**src/rtl/frame_mem_arbiter_if.sv**
```systemverilog
// -----------------------------------------------------------------------------
// frame_mem_arbiter_if
// Bundles the camera write port, display read port, frame-memory port and the
// overflow status/clear pair of the frame-memory arbiter.
//   slave  : the arbiter side (takes requests and memory read data, drives the
//            memory strobe/address/data, read results and status)
//   master : the surrounding side (camera/display clients and the memory)
// Parameters: ADDR_W pixel address width, DATA_W pixel width.
// -----------------------------------------------------------------------------
interface frame_mem_arbiter_if #(
    parameter int ADDR_W = 17,
    parameter int DATA_W = 3
);
    logic              wr_req;
    logic [ADDR_W-1:0] wr_addr;
    logic [DATA_W-1:0] wr_data;
    logic              wr_full;
    logic              rd_req;
    logic [ADDR_W-1:0] rd_addr;
    logic [DATA_W-1:0] rd_data;
    logic              rd_valid;
    logic              mem_en;
    logic              mem_we;
    logic [ADDR_W-1:0] mem_addr;
    logic [DATA_W-1:0] mem_wdata;
    logic [DATA_W-1:0] mem_rdata;
    logic              ovf_clr;
    logic              overflow;

    modport slave (
        input  wr_req, wr_addr, wr_data, rd_req, rd_addr, mem_rdata, ovf_clr,
        output wr_full, rd_data, rd_valid, mem_en, mem_we, mem_addr, mem_wdata,
               overflow
    );

    modport master (
        output wr_req, wr_addr, wr_data, rd_req, rd_addr, mem_rdata, ovf_clr,
        input  wr_full, rd_data, rd_valid, mem_en, mem_we, mem_addr, mem_wdata,
               overflow
    );
endinterface

```
**src/rtl/frame_mem_arbiter.sv**
```systemverilog
// -----------------------------------------------------------------------------
// frame_mem_arbiter
// Owns the single frame-memory port and grants one access per clk_50 cycle.
// Display reads always win; camera writes are buffered in a small FIFO and
// drained in idle read slots. Writes that arrive while the FIFO is full and
// cannot drain are dropped and flagged in the sticky 'overflow' bit.
//
// Ports:
//   clk_50    system clock, rising edge
//   reset     asynchronous, active-high
//   bus       frame_mem_arbiter_if.slave (write/read clients, memory port,
//             ovf_clr / overflow)
//   ovf_count saturating 8-bit dropped-write counter, present only when the
//             macro FRAME_MEM_ARB_OVF_CNT_EN is defined
//
// Read latency is fixed at 3 cycles from the sampled rd_req to rd_valid.
// All outputs are registered except wr_full, which decodes the count register.
// -----------------------------------------------------------------------------
module frame_mem_arbiter #(
    parameter int ADDR_W     = 17,
    parameter int DATA_W     = 3,
    parameter int FIFO_DEPTH = 4
) (
    input  logic                  clk_50,
    input  logic                  reset,
    frame_mem_arbiter_if.slave    bus
`ifdef FRAME_MEM_ARB_OVF_CNT_EN
    ,
    output logic [7:0]            ovf_count
`endif
);

    localparam int PTR_W = $clog2(FIFO_DEPTH);
    localparam int CNT_W = $clog2(FIFO_DEPTH) + 1;
    localparam logic [CNT_W-1:0] DEPTH_C = CNT_W'(FIFO_DEPTH);

    // FIFO storage (data path only, no reset needed: validity is set by count)
    logic [ADDR_W-1:0] fifo_addr_r [FIFO_DEPTH];
    logic [DATA_W-1:0] fifo_data_r [FIFO_DEPTH];
    logic [PTR_W-1:0]  wr_ptr_r;
    logic [PTR_W-1:0]  rd_ptr_r;
    logic [CNT_W-1:0]  count_r;

    logic              mem_en_r;
    logic              mem_we_r;
    logic [ADDR_W-1:0] mem_addr_r;
    logic [DATA_W-1:0] mem_wdata_r;
    logic              rd_pipe_r;   // a read strobe was on the port last cycle
    logic [DATA_W-1:0] rd_data_r;
    logic              rd_valid_r;
    logic              overflow_r;

    logic full_s;
    logic pop_s;
    logic push_s;
    logic drop_s;

    // Grant decision and FIFO push/pop/drop qualification
    always_comb begin
        full_s = (count_r == DEPTH_C);
        pop_s  = 1'b0;
        if (bus.rd_req) begin
            pop_s = 1'b0;
        end else if (count_r != CNT_W'(0)) begin
            pop_s = 1'b1;
        end else begin
            pop_s = 1'b0;
        end
        // A full FIFO still accepts a write when the head drains this cycle.
        push_s = bus.wr_req && (!full_s || pop_s);
        drop_s = bus.wr_req && full_s && !pop_s;
    end

    // FIFO entry write
    always_ff @(posedge clk_50) begin
        if (push_s) begin
            fifo_addr_r[wr_ptr_r] <= bus.wr_addr;
            fifo_data_r[wr_ptr_r] <= bus.wr_data;
        end
    end

    // FIFO bookkeeping, memory port, read return pipeline and overflow flag
    always_ff @(posedge clk_50 or posedge reset) begin
        if (reset) begin
            wr_ptr_r    <= PTR_W'(0);
            rd_ptr_r    <= PTR_W'(0);
            count_r     <= CNT_W'(0);
            mem_en_r    <= 1'b0;
            mem_we_r    <= 1'b0;
            mem_addr_r  <= ADDR_W'(0);
            mem_wdata_r <= DATA_W'(0);
            rd_pipe_r   <= 1'b0;
            rd_data_r   <= DATA_W'(0);
            rd_valid_r  <= 1'b0;
            overflow_r  <= 1'b0;
        end else begin
            // Pointers wrap naturally because FIFO_DEPTH is a power of two.
            if (push_s) begin
                wr_ptr_r <= wr_ptr_r + PTR_W'(1);
            end
            if (pop_s) begin
                rd_ptr_r <= rd_ptr_r + PTR_W'(1);
            end
            case ({push_s, pop_s})
                2'b10:   count_r <= count_r + CNT_W'(1);
                2'b01:   count_r <= count_r - CNT_W'(1);
                default: count_r <= count_r;
            endcase

            // Address/data hold their last value on idle cycles.
            if (bus.rd_req) begin
                mem_en_r   <= 1'b1;
                mem_we_r   <= 1'b0;
                mem_addr_r <= bus.rd_addr;
            end else if (pop_s) begin
                mem_en_r    <= 1'b1;
                mem_we_r    <= 1'b1;
                mem_addr_r  <= fifo_addr_r[rd_ptr_r];
                mem_wdata_r <= fifo_data_r[rd_ptr_r];
            end else begin
                mem_en_r <= 1'b0;
                mem_we_r <= 1'b0;
            end

            // Memory returns data the cycle after the strobe; capture it then.
            rd_pipe_r  <= mem_en_r && !mem_we_r;
            rd_valid_r <= rd_pipe_r;
            if (rd_pipe_r) begin
                rd_data_r <= bus.mem_rdata;
            end

            // A drop in the same cycle as a clear keeps the flag set.
            if (drop_s) begin
                overflow_r <= 1'b1;
            end else if (bus.ovf_clr) begin
                overflow_r <= 1'b0;
            end
        end
    end

`ifdef FRAME_MEM_ARB_OVF_CNT_EN
    logic [7:0] ovf_cnt_r;

    // Saturating dropped-write counter; a coincident clear and drop yields 1
    always_ff @(posedge clk_50 or posedge reset) begin
        if (reset) begin
            ovf_cnt_r <= 8'd0;
        end else if (drop_s && bus.ovf_clr) begin
            ovf_cnt_r <= 8'd1;
        end else if (bus.ovf_clr) begin
            ovf_cnt_r <= 8'd0;
        end else if (drop_s && (ovf_cnt_r != 8'hFF)) begin
            ovf_cnt_r <= ovf_cnt_r + 8'd1;
        end
    end

    assign ovf_count = ovf_cnt_r;
`endif

    assign bus.wr_full   = full_s;
    assign bus.mem_en    = mem_en_r;
    assign bus.mem_we    = mem_we_r;
    assign bus.mem_addr  = mem_addr_r;
    assign bus.mem_wdata = mem_wdata_r;
    assign bus.rd_data   = rd_data_r;
    assign bus.rd_valid  = rd_valid_r;
    assign bus.overflow  = overflow_r;

endmodule

```
**src/flat_wrapper.sv**
```systemverilog
// flat-port wrapper written by rule: the top's interface ports become plain ports
module frame_mem_arbiter_flat 
#(
    parameter int ADDR_W     = 17,
    parameter int DATA_W     = 3,
    parameter int FIFO_DEPTH = 4
)
  (clk_50, reset, bus_wr_req, bus_wr_addr, bus_wr_data, bus_rd_req, bus_rd_addr, bus_mem_rdata, bus_ovf_clr, bus_wr_full, bus_rd_data, bus_rd_valid, bus_mem_en, bus_mem_we, bus_mem_addr, bus_mem_wdata, bus_overflow);
  frame_mem_arbiter_if #(.ADDR_W(ADDR_W), .DATA_W(DATA_W)) bus_i ();
  input  logic clk_50;
  input  logic reset;
  input wire logic [$bits(bus_i.wr_req)-1:0] bus_wr_req;
  input wire logic [$bits(bus_i.wr_addr)-1:0] bus_wr_addr;
  input wire logic [$bits(bus_i.wr_data)-1:0] bus_wr_data;
  input wire logic [$bits(bus_i.rd_req)-1:0] bus_rd_req;
  input wire logic [$bits(bus_i.rd_addr)-1:0] bus_rd_addr;
  input wire logic [$bits(bus_i.mem_rdata)-1:0] bus_mem_rdata;
  input wire logic [$bits(bus_i.ovf_clr)-1:0] bus_ovf_clr;
  output wire logic [$bits(bus_i.wr_full)-1:0] bus_wr_full;
  output wire logic [$bits(bus_i.rd_data)-1:0] bus_rd_data;
  output wire logic [$bits(bus_i.rd_valid)-1:0] bus_rd_valid;
  output wire logic [$bits(bus_i.mem_en)-1:0] bus_mem_en;
  output wire logic [$bits(bus_i.mem_we)-1:0] bus_mem_we;
  output wire logic [$bits(bus_i.mem_addr)-1:0] bus_mem_addr;
  output wire logic [$bits(bus_i.mem_wdata)-1:0] bus_mem_wdata;
  output wire logic [$bits(bus_i.overflow)-1:0] bus_overflow;
  assign bus_i.wr_req = bus_wr_req;
  assign bus_i.wr_addr = bus_wr_addr;
  assign bus_i.wr_data = bus_wr_data;
  assign bus_i.rd_req = bus_rd_req;
  assign bus_i.rd_addr = bus_rd_addr;
  assign bus_i.mem_rdata = bus_mem_rdata;
  assign bus_i.ovf_clr = bus_ovf_clr;
  assign bus_wr_full = bus_i.wr_full;
  assign bus_rd_data = bus_i.rd_data;
  assign bus_rd_valid = bus_i.rd_valid;
  assign bus_mem_en = bus_i.mem_en;
  assign bus_mem_we = bus_i.mem_we;
  assign bus_mem_addr = bus_i.mem_addr;
  assign bus_mem_wdata = bus_i.mem_wdata;
  assign bus_overflow = bus_i.overflow;
  frame_mem_arbiter #(.ADDR_W(ADDR_W), .DATA_W(DATA_W), .FIFO_DEPTH(FIFO_DEPTH)) u_core (.clk_50(clk_50), .reset(reset), .bus(bus_i));
endmodule
```
**config.mk**
```make
export PLATFORM = ihp-sg13g2
export DESIGN_NAME = frame_mem_arbiter_flat
export DESIGN_NICKNAME = d
export VERILOG_FILES = /design/src/rtl/frame_mem_arbiter_if.sv /design/src/rtl/frame_mem_arbiter.sv /design/src/flat_wrapper.sv
export SDC_FILE = /design/constraint.sdc
export NUM_CORES = 1
export LEC_CHECK = 0
export CORE_ASPECT_RATIO = 1.2
export CORE_MARGIN = 20
export CORE_UTILIZATION = 40
export CTS_CLUSTER_SIZE = 4
export DETAILED_ROUTE_END_ITERATION = 7
export DONT_BUFFER_PORTS = 1
export PLACE_DENSITY_LB_ADDON = 0.3
export SLEW_MARGIN = 20
export SYNTH_ARGS = -nofsm -noshare
export SYNTH_HDL_FRONTEND = slang
export SYNTH_SLANG_ARGS = --single-unit
```
**constraint.sdc**
```tcl
create_clock -name clk_50 -period 2.4 [get_ports clk_50]
set_input_delay 0.12 -clock clk_50 [delete_from_list [all_inputs] [get_ports clk_50]]
set_output_delay 0.12 -clock clk_50 [all_outputs]
set_load 0.02 [all_outputs]
```
# [After elaboration in Yosys (flattened, before gate mapping)]
# Memory sizes are Yosys's and may differ from the RTL's. A register that Yosys moved wholly into a read port is not among the register bits.
# Cells that the tools add are included.
[word_totals] reg_bits=32 latch_bits=0 mem_bits_rw=80 mem_bits_ro=0 output_inout_bits=28 elab_cells=45 n_memories=2
[memory_table] memory="u_core.fifo_addr_r" depth=4 word_bits=17 read_ports=1 rd_ports_with_merged_regs=0 wr=1 line="frame_mem_arbiter.sv:38" rtl="logic [ADDR_W-1:0] fifo_addr_r [FIFO_DEPTH];"
[memory_table] memory="u_core.fifo_data_r" depth=4 word_bits=3 read_ports=1 rd_ports_with_merged_regs=1 wr=1 line="frame_mem_arbiter.sv:39" rtl="logic [DATA_W-1:0] fifo_data_r [FIFO_DEPTH];"
[classes] add_sub_neg=4 multipliers=0 div_mod_pow=0 order_cmp=0 n_eq_ne=3 shift=0 muxes=12 bitwise=1 n_reduce_logical=13
[ops] cell="$mux 17" count=2
[ops] cell="$mux 1" count=9
[ops] cell="$pmux 3 s2" count=1
[ops] cell="$reduce_bool 2->1" count=3
[ops] cell="$add 2x1->2 const B" count=2
[ops] cell="$logic_and 1x1->1" count=4
[ops] cell="$add 3x1->3 const B" count=1
[ops] cell="$eq 3x3->1 const B" count=1
[ops] cell="$logic_not 1->1" count=3
[ops] cell="$reduce_bool 3->1" count=1
[ops] cell="$sub 3x1->3 const B" count=1
[ops] cell="$eq 2x1->1 const B" count=1
[ops] cell="$eq 2x2->1 const B" count=1
[ops] cell="$reduce_and 2->1" count=1
[ops] cell="$logic_or 1x1->1" count=1
[ops] cell="$not 1->1" count=1

# [Logic depth before layout (Yosys ltp)]
# Gate-level depths: netlist (run 1).
[depth] ltp_word=7 depth_mapped=7 depth_no_buf=4

# [Worst setup path after synthesis (run 1)]
# OpenSTA, ideal clock, no wires.
[synth_path] path_kind="register to register" startpoint="register u_core.count_r[0]" endpoint="memory u_core.fifo_addr_r[1][0]" setup_time_ns=0.122 arrival_time_ns=0.889 setup_slack_ns=1.389 stages_incl_launch_ff=8 path_cell_list="dfrbpq_1 buf_4 nor2_2 nand3_1 buf_2 and4_1 buf_4 mux2_1"
[synth_via] elab_chain_cells=7 word_cells_on_any_way=9 cone_classes="eq/ne: 1; mux: 4; reduce/logical: 4"
[synth_rtl] element="from (decl)" line="frame_mem_arbiter.sv:42" rtl="logic [CNT_W-1:0] count_r;"
[synth_rtl] element="from (signal assigned)" line="frame_mem_arbiter.sv:105" rtl="2'b10: count_r <= count_r + CNT_W'(1);"
[synth_rtl] element="from (signal assigned)" line="frame_mem_arbiter.sv:106" rtl="2'b01: count_r <= count_r - CNT_W'(1);"
[synth_rtl] element="from (signal assigned)" line="frame_mem_arbiter.sv:107" rtl="default: count_r <= count_r;"
[synth_rtl] element="$reduce_bool 3->1" line="frame_mem_arbiter.sv:64" rtl="end else if (count_r != CNT_W'(0)) begin"
[synth_rtl] element="$mux 1" line="frame_mem_arbiter.sv:64"
[synth_rtl] element="$mux 1" line="frame_mem_arbiter.sv:62" rtl="if (bus.rd_req) begin"
[synth_rtl] element="$logic_or 1x1->1 *" line="frame_mem_arbiter.sv:70" rtl="push_s = bus.wr_req && (!full_s || pop_s);"
[synth_rtl] element="$logic_and 1x1->1 *" line="frame_mem_arbiter.sv:70"
[synth_rtl] element="$mux 1 *" line="frame_mem_arbiter.sv:76" rtl="if (push_s) begin"
[synth_rtl] element="$mux 1 (not written as such) *" line="frame_mem_arbiter.sv:77" rtl="fifo_addr_r[wr_ptr_r] <= bus.wr_addr;"
[synth_rtl] element="to (decl)" line="frame_mem_arbiter.sv:38"
# Mark *: on every way between the ends. The rest lies on a longest branch, timed or not.

# [Worst setup path in the final report (run 1)]
[layout_path] startpoint="input port bus_rd_req" endpoint="register u_core.mem_addr_r[9], in the netlist u_core.bus.mem_addr[9]"
[layout_via] elab_chain_cells=2 word_cells_on_any_way=3 cone_classes="mux: 2; reduce/logical: 1"
[layout_rtl] element="from (decl)" line="flat_wrapper.sv:15" rtl="input wire logic [$bits(bus_i.rd_req)-1:0] bus_rd_req;"
[layout_rtl] element="$mux 1" line="frame_mem_arbiter.sv:62"
[layout_rtl] element="$reduce_bool 2->1 (no source line)"
[layout_rtl] element="to (signal assigned)" line="frame_mem_arbiter.sv:114" rtl="mem_addr_r <= bus.rd_addr;"
[layout_rtl] element="to (signal assigned)" line="frame_mem_arbiter.sv:118" rtl="mem_addr_r <= fifo_addr_r[rd_ptr_r];"
[layout_rtl] element="to (decl)" line="frame_mem_arbiter.sv:46" rtl="logic [ADDR_W-1:0] mem_addr_r;"
# Parallel ways exist; a longest one is shown, timed or not.
# A chain may end at the register's enable or synchronous reset.

==> run metrics, run 1 <==
ANT cells=0; IO Count=73; post-CTS resize count=0; register area share after synthesis=0.605; routability cong.=0.507; YS warnings=1; Synth Register Bits=115; First-pass DRT Iterations=4; Die X=179 microns; Logic pwr share=0.189; outcome=finished, violations left; Crit path top cell by count=buf_1; die height=207 microns; synth top area cells=dfrbpq_1, mux2_1, a22oi_1, a21oi_1, buf_4; register share of total power=0.498; Row Count=43; via count=3413; Die Footprint=37100 sq um; failing checks=max-fanout violations; Setup crit start=bus_rd_req; final cell count without fillers=575; unrepaired setup endpoints after global routing=no; root buffer cell=buf_8; wire length per cell=31.1 microns; Critical R2R Launch=u_core.count_r[1]$_DFFE_PP0P_; PD cells=731 nW/um^2; Critical Path Start Type=input pin; worst path bufs/invs=6; dpl cells=463; post-layout min period=1.69 ns; Syn Inst Count=383; critical path's slowest cell=dlygate4sd3_1; Psw=0.00194 W; Tapcells=0; relative slew slack=0.863; reg2reg setup slack=0.87 ns; CP Class=input pin to flip-flop; crit path max fanout=8; Fillers=1168; average size of a mapped cell=24.3 sq um; Switching Share=0.219; total core area=22500 sq um; Hold Violations, Final=0; final worst path period share=0.705; worst hold start=bus_rd_req; initial antenna violation count=0; buffer count from post-CTS setup fixing=0; TritonCTS Buffers=49; Final #Nets=609; Worst-path clk slew=0.02 ns; Sink Count=115; area leader, netlist=dfrbpq_1; Yosys cell types=25; top cell type's share of synthesized area=0.605; Overflow after GRT=0; CTS Hold Bufs=46; Worst R2R Path Depth=7; final sum of negative setup slack=0 ns; first-pass GRT wire length=26.5 mm; max-fanout violation count=1; CTS tree=done; H-tree levels=5; layout cell share with drive strength beyond 1=0.0887; DR iter-0 viols=96; Post-DRT Antenna Nets=0; worst hold stages=3; CP cell instances=dlygate4sd3_1 > buf_1 > buf_1 > nor4_1 > buf_1 > buf_1 > buf_1 > a21oi_1 > a22oi_1; Req. time, crit path=2.63 ns; Worst path top cell family by delay=buffers and inverters; slew of the pin with the lowest slew margin=0.344 ns; largest net degree at the start of global routing=22; reg-to-reg critical path endpoint=u_core.fifo_addr_r[0][15]$_DFFE_PP_; Internal=0.00693 W; Final Max Tran Viols=0; Global Route Usage Sum=0.0655; type of the worst min-delay path=input pin to flip-flop; synthesized area=9310 sq um; clk buf depth=3; post-detail-place hpwl=12.1 mm; crit end category=flip-flop; WP data arrival=1.93 ns; leading cell type by number of instances after synthesis=mux2_1; fmax=591 MHz; vias in the first global route=3648; buffers added on ports=0; # setup viols final=0; Most used DFF post-synth=dfrbpq_1; Metal2 wire length=9.83 mm; hold path endpoint=u_core.wr_ptr_r[0]$_DFFE_PP0P_; # DRC=0; Worst Clk Skew=0.00693 ns; clock power share=0.313; Metal4 WL=348 microns; Static Leak=756 nW; Worst-Skew Late Latency=0.37 ns; synthesis-to-finish area growth=30.4%; Metal3 wire length=7.69 mm; maxcap violations=0; routed vias/inst=5.94; Initial Util=0.413; routed wire length=17.9 mm; Synth top cells by count=mux2_1, dfrbpq_1, a22oi_1; Max rail drop VDD=4.42 mV; Worst path max stage delay=0.38 ns
==> layer usage <==
| metal | global-route usage | share of wire |
|---|---|---|
| Metal2 | 0.167 | 0.55 |
| Metal3 | 0.0998 | 0.43 |
| Metal4 | 0.00231 | 0.019 |
| Metal5 | 0 | 0 |
==> metrics by stage <==
step	cell area [sq um]	setup WS, ns	hold slack [ns]	util	power, W
6_report	12100	0.707	0.0222	0.539	0.00887
5_1_grt	12100	0.517	0.00809	0.539	0.00924
4_1_cts	12100	0.695	0.00967	0.537	0.00891
3_5_place_dp	9790	0.900	0.206	0.434	0.00604
3_3_place_gp	9790	0.929	0.207	0.434	0.00599
2_1_floorplan	9880	1.39	0.201	-	0.00570
==> cell families after synthesis <==
family,share of synthesized area
multiplexers,0.246
buffers and inverters,0.0476
XOR/XNOR,0.00780
AND/OR/NAND/NOR,0.0248
AO/OA/AOI/OAI,0.0675
flip-flops,0.605
other,0.000780
==> worst reg2reg max path, stage delays in order, from the launching register on <==
cell      delay, ns
dfrbpq_1       0.17
buf_1          0.15
nor2_2         0.08
nand3_1        0.21
nand4_1        0.12
buf_1          0.23
buf_1          0.25
mux2_1         0.20
==> sequential cells by signal, summed over array words and instances (netlist names) <==
register	flops
u_core.fifo_addr_r	68
u_core.bus.mem_addr	17
u_core.fifo_data_r	12
u_core.bus.mem_wdata	3
u_core.bus.rd_data	3
u_core.count_r	3
u_core.rd_ptr_r	2
u_core.wr_ptr_r	2
u_core.bus.mem_en	1
u_core.bus.mem_we	1
u_core.bus.overflow	1
u_core.bus.rd_valid	1
u_core.rd_pipe_r	1
==> worst max path at each step <==
stage | endpoint | slack, ns | depth (start not counted)
floorplan | u_core.fifo_addr_r[1][0]$_DFFE_PP_ | 1.39 | 7
global placement | u_core.fifo_addr_r[0][15]$_DFFE_PP_ | 0.93 | 7
detailed placement | u_core.fifo_addr_r[0][0]$_DFFE_PP_ | 0.90 | 7
CTS | u_core.bus.mem_addr[15]$_DFFE_PP0P_ | 0.69 | 7
global route | u_core.bus.mem_addr[15]$_DFFE_PP0P_ | 0.52 | 9
finish | u_core.bus.mem_addr[9]$_DFFE_PP0P_ | 0.71 | 9
==> power by group through the flow <==
stage          sequential [W]  combinational (W)  clock [W]
3_5_place_dp          0.00445            0.00159          0
6_report              0.00441            0.00168    0.00278
3_3_place_gp          0.00443            0.00156          0
5_1_grt               0.00451            0.00183    0.00290
2_1_floorplan         0.00425            0.00144          0
4_1_cts               0.00444            0.00168    0.00279
==> cells in the final DEF, fill, tap and decap left out, drive strengths merged <==
cell         instances
nand3                4
xor2                 2
and3                 1
inv                 37
xnor2                3
dlygate4sd3         46
o21ai                7
tiehi               80
or2                  1
mux4                 3
a22oi               34
buf                 83
a221oi               1
nor2                 6
nand4                2
dfrbpq             115
nand2b               1
nor2b                4
a21oi               20
nor4                 1
mux2               120
nand2                2
and4                 2
==> final cells by class <==
type                    count  area (sq um)  area share
clock buffers              49          1500       0.124
clock inverters            13          70.8     0.00583
inverters                  24           131      0.0108
multi-input cells         214          3220       0.266
flip-flops and latches    115          5630       0.464
tie cells                  80           581      0.0478
repair buffers             80           998      0.0822
(Power assumes the default switching activity.)
==> inputs of run 2 (changes only) <==
--- a/config.mk
+++ b/config.mk
@@ -5,6 +5,7 @@
 export SDC_FILE = /design/constraint.sdc
 export NUM_CORES = 1
 export LEC_CHECK = 0
+export ABC_AREA = 1
 export CORE_ASPECT_RATIO = 1.2
 export CORE_MARGIN = 20
 export CORE_UTILIZATION = 40
==> constraint.sdc (replaced) <==
create_clock -name clk_50 -period 1.6 [get_ports clk_50]
set_input_delay 0.08 -clock clk_50 [delete_from_list [all_inputs] [get_ports clk_50]]
set_output_delay 0.08 -clock clk_50 [all_outputs]
set_load 0.02 [all_outputs]
==> run metrics, run 2 <==
fmax=693 MHz; die height=212 microns (+2.4%); Most used DFF post-synth=dfrbpq_1; Req. time, crit path=1.83 ns (-0.80 ns); post-detail-place hpwl=13.9 mm (+15%); Yosys cell types=23 (-8.0%); Final Max Tran Viols=0 (unchanged); crit end category=flip-flop; synthesized area=9880 sq um (+6.1%); dpl cells=693 (+50%); CTS tree=done; Sink Count=115 (unchanged); Critical Path Start Type=flip-flop; layout cell share with drive strength beyond 1=0.135 (+0.0467); routed wire length=18.8 mm (+5.4%); Syn Inst Count=594 (+55%); post-route total power=0.0132 W (+49%); Fillers=1302 (+11%); DR iter-0 viols=186 (+94%); Die X=183 microns (+2.3%); maxcap violations=0 (unchanged); area leader, netlist=dfrbpq_1; leading cell type by number of instances after synthesis=o21ai_1; initial antenna violation count=0 (unchanged); register area share after synthesis=0.570 (-0.0350); max reg flops=68 (unchanged); clk buf depth=3 (unchanged); Initial Util=0.415 (+0.00238); Hold Violations, Final=0 (unchanged); via count=4378 (+28%); average size of a mapped cell=16.6 sq um (-32%); top cell type's share of synthesized area=0.570 (-0.0350); Max rail drop VDD=14.3 mV (+220%); Tapcells=0 (unchanged); vias in the first global route=4596 (+26%); routability cong.=0.532 (+5.0%); Post-DRT Antenna Nets=0 (unchanged); Row Count=44 (+2.3%); Overflow after GRT=0 (unchanged); Synth top cells by count=o21ai_1, dfrbpq_1, inv_1; ANT cells=0 (unchanged); First-pass DRT Iterations=4 (unchanged); first-pass GRT wire length=29.5 mm (+11%); Biggest register=u_core.fifo_addr_r; most frequent cells in the layout=o21ai_1, dfrbpq_1, inv_1; Final #Nets=839 (+38%); final cell count without fillers=805 (+40%); IO Count=73 (unchanged); buffers added on ports=0 (unchanged); relative slew slack=0.884 (+0.0208); crit path max fanout=6 (-2); WP data arrival=1.67 ns (-0.26 ns); synthesis-to-finish area growth=29.4%; routed vias/inst=5.44 (-8.4%); Worst-Skew Late Latency=0.36 ns (about the same); register area=5630 sq um (unchanged); H-tree levels=5 (unchanged); commonest non-fill, non-tap cell in the layout=o21ai_1; synth top area cells=dfrbpq_1, o21ai_1, nand2_1, a21oi_1, inv_1; wire length per cell=23.4 microns (-25%); YS warnings=1 (unchanged); slew of the pin with the lowest slew margin=0.292 ns (-0.0522 ns); max-fanout violation count=1 (unchanged); Util after Layout=0.537 (-0.00136); largest net degree at the start of global routing=19 (-14%); Multi-input gate area=3250 sq um (+0.84%); unrepaired setup endpoints after global routing=no; outcome=finished, violations left; TritonCTS Buffers=49 (unchanged); final worst path period share=0.902; Worst-path clk slew=0.02 ns (about the same); reg2reg setup slack=0.16 ns (-0.71 ns); root buffer cell=buf_8; Synth Register Bits=115 (unchanged); failing checks=max-fanout violations; Die Footprint=38900 sq um (+4.8%); total core area=23800 sq um (+5.5%); post-layout min period=1.44 ns; Worst Clk Skew=0.00486 ns (-0.00208 ns); Static Leak=784 nW (+3.7%); Global Route Usage Sum=0.0664 (+0.000897); # DRC=0 (unchanged); PD cells=1040 nW/um^2 (+42%); final sum of negative setup slack=0 ns (unchanged); type of the worst min-delay path=input pin to flip-flop; # setup viols final=0 (unchanged); CP Class=flip-flop to flip-flop
## run 2: cell count changes in the layout (fill, tap and decap cells not counted), moves of 16 or more
cell     previous run  this run
o21ai_1             7       125
nand2_2             0        43
mux2_1            120         6
buf_1              34        50
a22oi_1            34        17
inv_1              37        99
a21oi_1            20        54
nand2_1             2        84
## run 2: metal layers
layer	track usage	vias to the layer above	wire [microns]
Metal2	0.160	1958	9750
Metal3	0.110	63	8600
Metal4	0.00127	0	471
Metal5	0	-	0
Metal1	-	2357	-
## run 2: logic make-up after synthesis
group / share of synthesized area
flip-flops: 0.570
XOR/XNOR: 0.00882
AND/OR/NAND/NOR: 0.126
AO/OA/AOI/OAI: 0.183
multiplexers: 0.0110
buffers and inverters: 0.100
other: 0.000735
## run 2: power breakdown
group	internal, W	switching, W
registers	0.00575	0.000696
logic	0.00105	0.00162
clock network	0.00298	0.00115
## run 2: repair_timing
action                     CTS  global route
resized for setup            0             1
hold endpoints to repair   109             0
setup endpoints to repair    0             3
hold buffers                46             0
setup buffers                0             1
## run 2: critical path, cell delays in order, from the launching register on
cell	delay, ns
dfrbpq_1	0.20
nor2_2	0.11
nand2_1	0.12
nor2_2	0.09
buf_2	0.13
buf_1	0.13
a21oi_1	0.05
dlygate4sd3_1	0.39
a22oi_1	0.10
## run 2: final timing paths
| kind | startpoint | to | cells after the start |
|---|---|---|---|
| worst max-delay path | u_core.count_r[0]$_DFFE_PP0P_ | u_core.bus.mem_addr[2]$_DFFE_PP0P_ | 8 |
| worst min-delay path | bus_mem_rdata[1] | u_core.bus.rd_data[1]$_DFFE_PP0P_ | 2 |
| worst max register to register | u_core.count_r[0]$_DFFE_PP0P_ | u_core.bus.mem_addr[2]$_DFFE_PP0P_ | 8 |
| worst min register to register | u_core.rd_pipe_r$_DFF_PP0_ | u_core.bus.rd_valid$_DFF_PP0_ | 0 |
| max in group asynchronous | reset | u_core.bus.mem_addr[4]$_DFFE_PP0P_ | 4 |
| min in group asynchronous | reset | u_core.bus.mem_addr[14]$_DFFE_PP0P_ | 2 |
## run 2: metrics by stage
step / setup slack (ns) / cell area, sq um / hold WS [ns]
2_1_floorplan: 0.622 / 10500 / 0.179
3_3_place_gp: 0.361 / 10400 / 0.183
3_5_place_dp: 0.260 / 10400 / 0.186
4_1_cts: 0.0307 / 12700 / 0.194
5_1_grt: 0.0347 / 12800 / 0.192
6_report: 0.156 / 12800 / 0.214
## run 2: cell type report
cell class,instances,area share
Timing Repair Buffer,108,0.0988
Tie cell,80,0.0454
Multi-Input combinational cell,353,0.254
Clock inverter,13,0.00554
Clock buffer,49,0.118
Sequential cell,115,0.441
Inverter,87,0.0372
==> inputs of run 3 (changes only) <==
==> constraint.sdc (replaced) <==
create_clock -name clk_50 -period 1.4 [get_ports clk_50]
set_input_delay 0.07 -clock clk_50 [delete_from_list [all_inputs] [get_ports clk_50]]
set_output_delay 0.07 -clock clk_50 [all_outputs]
set_load 0.02 [all_outputs]
==> run metrics, run 3 (same netlist as run 2, synthesis figures left out) <==
outcome=finished, violations left; failing checks=max-fanout violations; max-fanout violation count=1 (unchanged); Die Footprint=38900 sq um (unchanged); buffers added on ports=0 (unchanged); initial antenna violation count=0 (unchanged); Worst Clk Skew=0.00631 ns (+0.00145 ns); Tapcells=0 (unchanged); type of the worst min-delay path=input pin to flip-flop; First-pass DRT Iterations=4 (unchanged); max reg flops=68 (unchanged); Worst path max stage delay=0.38 ns (about the same); layout cell share with drive strength beyond 1=0.141 (+0.00534); root buffer cell=buf_8; Sink Count=115 (unchanged); Setup crit end=u_core.fifo_addr_r[2][6]$_DFFE_PP_; Critical Path Start Type=flip-flop; final worst path period share=0.952 (+0.0498); clk buf depth=3 (unchanged); Biggest register=u_core.fifo_addr_r; first-pass GRT wire length=29.5 mm (about the same); CP cell instances=nor2_2 > nand3_1 > nand2_2 > nor3_2 > buf_8 > nand2_1 > dlygate4sd3_1 > o21ai_1; dpl cell area=10400 sq um (+0.12%); Global Route Usage Sum=0.0656 (-0.000758); total core area=23800 sq um (unchanged); IO Count=73 (unchanged); Max rail drop VDD=14.1 mV (-1.5%); WP data arrival=1.57 ns (-0.10 ns); Initial Util=0.415 (unchanged); crit end category=flip-flop; relative slew slack=0.907 (+0.0235); post-layout min period=1.33 ns (-0.111 ns); commonest non-fill, non-tap cell in the layout=o21ai_1; # setup viols final=0 (unchanged); Setup crit start=u_core.count_r[1]$_DFFE_PP0P_; # DRC=0 (unchanged); routed wire length=18.6 mm (-1.1%); reg-to-reg critical path endpoint=u_core.fifo_addr_r[2][6]$_DFFE_PP_; post-route design area=12900 sq um (+0.64%); die height=212 microns (unchanged); Min Hold Slack=0.0373 ns (-0.176 ns); TritonCTS Buffers=49 (unchanged); crit path max fanout=5 (-1); Worst R2R Path Depth=8 (unchanged); Worst-Skew Late Latency=0.36 ns (about the same); Worst-path clk slew=0.02 ns (about the same); ANT cells=0 (unchanged); wire length per cell=23.0 microns (-1.7%); largest net degree at the start of global routing=19 (unchanged); via count=4334 (-1.0%); Final #Nets=844 (+0.60%); Critical R2R Launch=u_core.count_r[1]$_DFFE_PP0P_; vias in the first global route=4543 (-1.2%); CTS tree=done; slew of the pin with the lowest slew margin=0.233 ns (-0.0590 ns); Die X=183 microns (unchanged); Static Leak=783 nW (about the same); Post-DRT Antenna Nets=0 (unchanged); reg2reg setup slack=0.07 ns (-0.09 ns); fmax=750 MHz (+8.3%); critical path's slowest cell=dlygate4sd3_1; synthesis-to-finish area growth=30.2%; most frequent cells in the layout=o21ai_1, dfrbpq_1, inv_1; routability cong.=0.525 (-1.4%); CP Class=flip-flop to flip-flop; DR iter-0 viols=189 (+1.6%); PD cells=1180 nW/um^2 (+14%); Final Max Tran Viols=0 (unchanged); Hold Violations, Final=0 (unchanged); H-tree levels=5 (unchanged); Req. time, crit path=1.64 ns (-0.19 ns); Row Count=44 (unchanged); post-detail-place hpwl=13.9 mm (-0.17%); maxcap violations=0 (unchanged); routed vias/inst=5.35 (-1.6%); Overflow after GRT=0 (unchanged)
-- run 3: changes by cell type in the layout (fill, tap and decap cells not counted), sizes merged --
cell,delta
buf,+3
dlygate4sd3,+2
-- run 3: how the worst min path moves through the flow --
stage | endpoint | cells past startpoint | slack, ns | startpoint
final | u_core.count_r[0]$_DFFE_PP0P_ | 3 | 0.04 | bus_wr_req
after CTS | u_core.count_r[0]$_DFFE_PP0P_ | 3 | 0.01 | bus_wr_req
after floorplan | u_core.fifo_addr_r[2][0]$_DFFE_PP_ | 2 | 0.17 | bus_wr_addr[0]
after global placement | u_core.fifo_addr_r[2][11]$_DFFE_PP_ | 2 | 0.17 | bus_wr_addr[11]
after detailed placement | u_core.fifo_addr_r[2][5]$_DFFE_PP_ | 2 | 0.18 | bus_wr_addr[5]
after global routing | u_core.count_r[0]$_DFFE_PP0P_ | 3 | 0.04 | bus_wr_req
-- run 3: power by group --
part	internal (W)	switching, W
logic	0.00122	0.00184
clock network	0.00341	0.00130
registers	0.00657	0.000800
-- run 3: routing by layer --
| layer | track usage | wire length, microns |
|---|---|---|
| Metal5 | 0 | 0 |
| Metal4 | 0 | 312 |
| Metal3 | 0.105 | 8300 |
| Metal2 | 0.164 | 10000 |
-- run 3: critical path: cells and delay by family, from the launching register on --
| family | cells | cell delay [ns] |
|---|---|---|
| AOI/OAI and AO/OA | 1 | 0.04 |
| buffers and inverters | 2 | 0.50 |
| DFF | 1 | 0.20 |
| and+or+nand+nor | 5 | 0.46 |
-- run 3: repair_timing --
item | in CTS | in global routing
gates resized for setup | 0 | 5
setup buffers | 0 | 5
endpoints found under the hold margin | 109 | 0
endpoints found under the setup margin | 0 | 2
hold buffers | 48 | 0
-- run 3: cell type report --
class	count	area [sq um]
Tie cell	80	581
Timing Repair Buffer	113	1340
Clock buffer	49	1500
Clock inverter	13	70.8
Fill cell	1294	10900
Inverter	87	475
Multi-Input combinational cell	353	3250
Sequential cell	115	5640
-- run 3: stage by stage --
stage               total power (W)  setup slack (ns)  cells   util   TNS, ns
floorplan                   0.00953             0.422    673      -         0
global placement             0.0102             0.195    693  0.439         0
detailed placement           0.0103             0.129    693  0.439         0
CTS                          0.0152            0.0270    803  0.538         0
global route                 0.0160          -0.00186    810  0.541  -0.00186
finish                       0.0151            0.0670    810  0.541         0
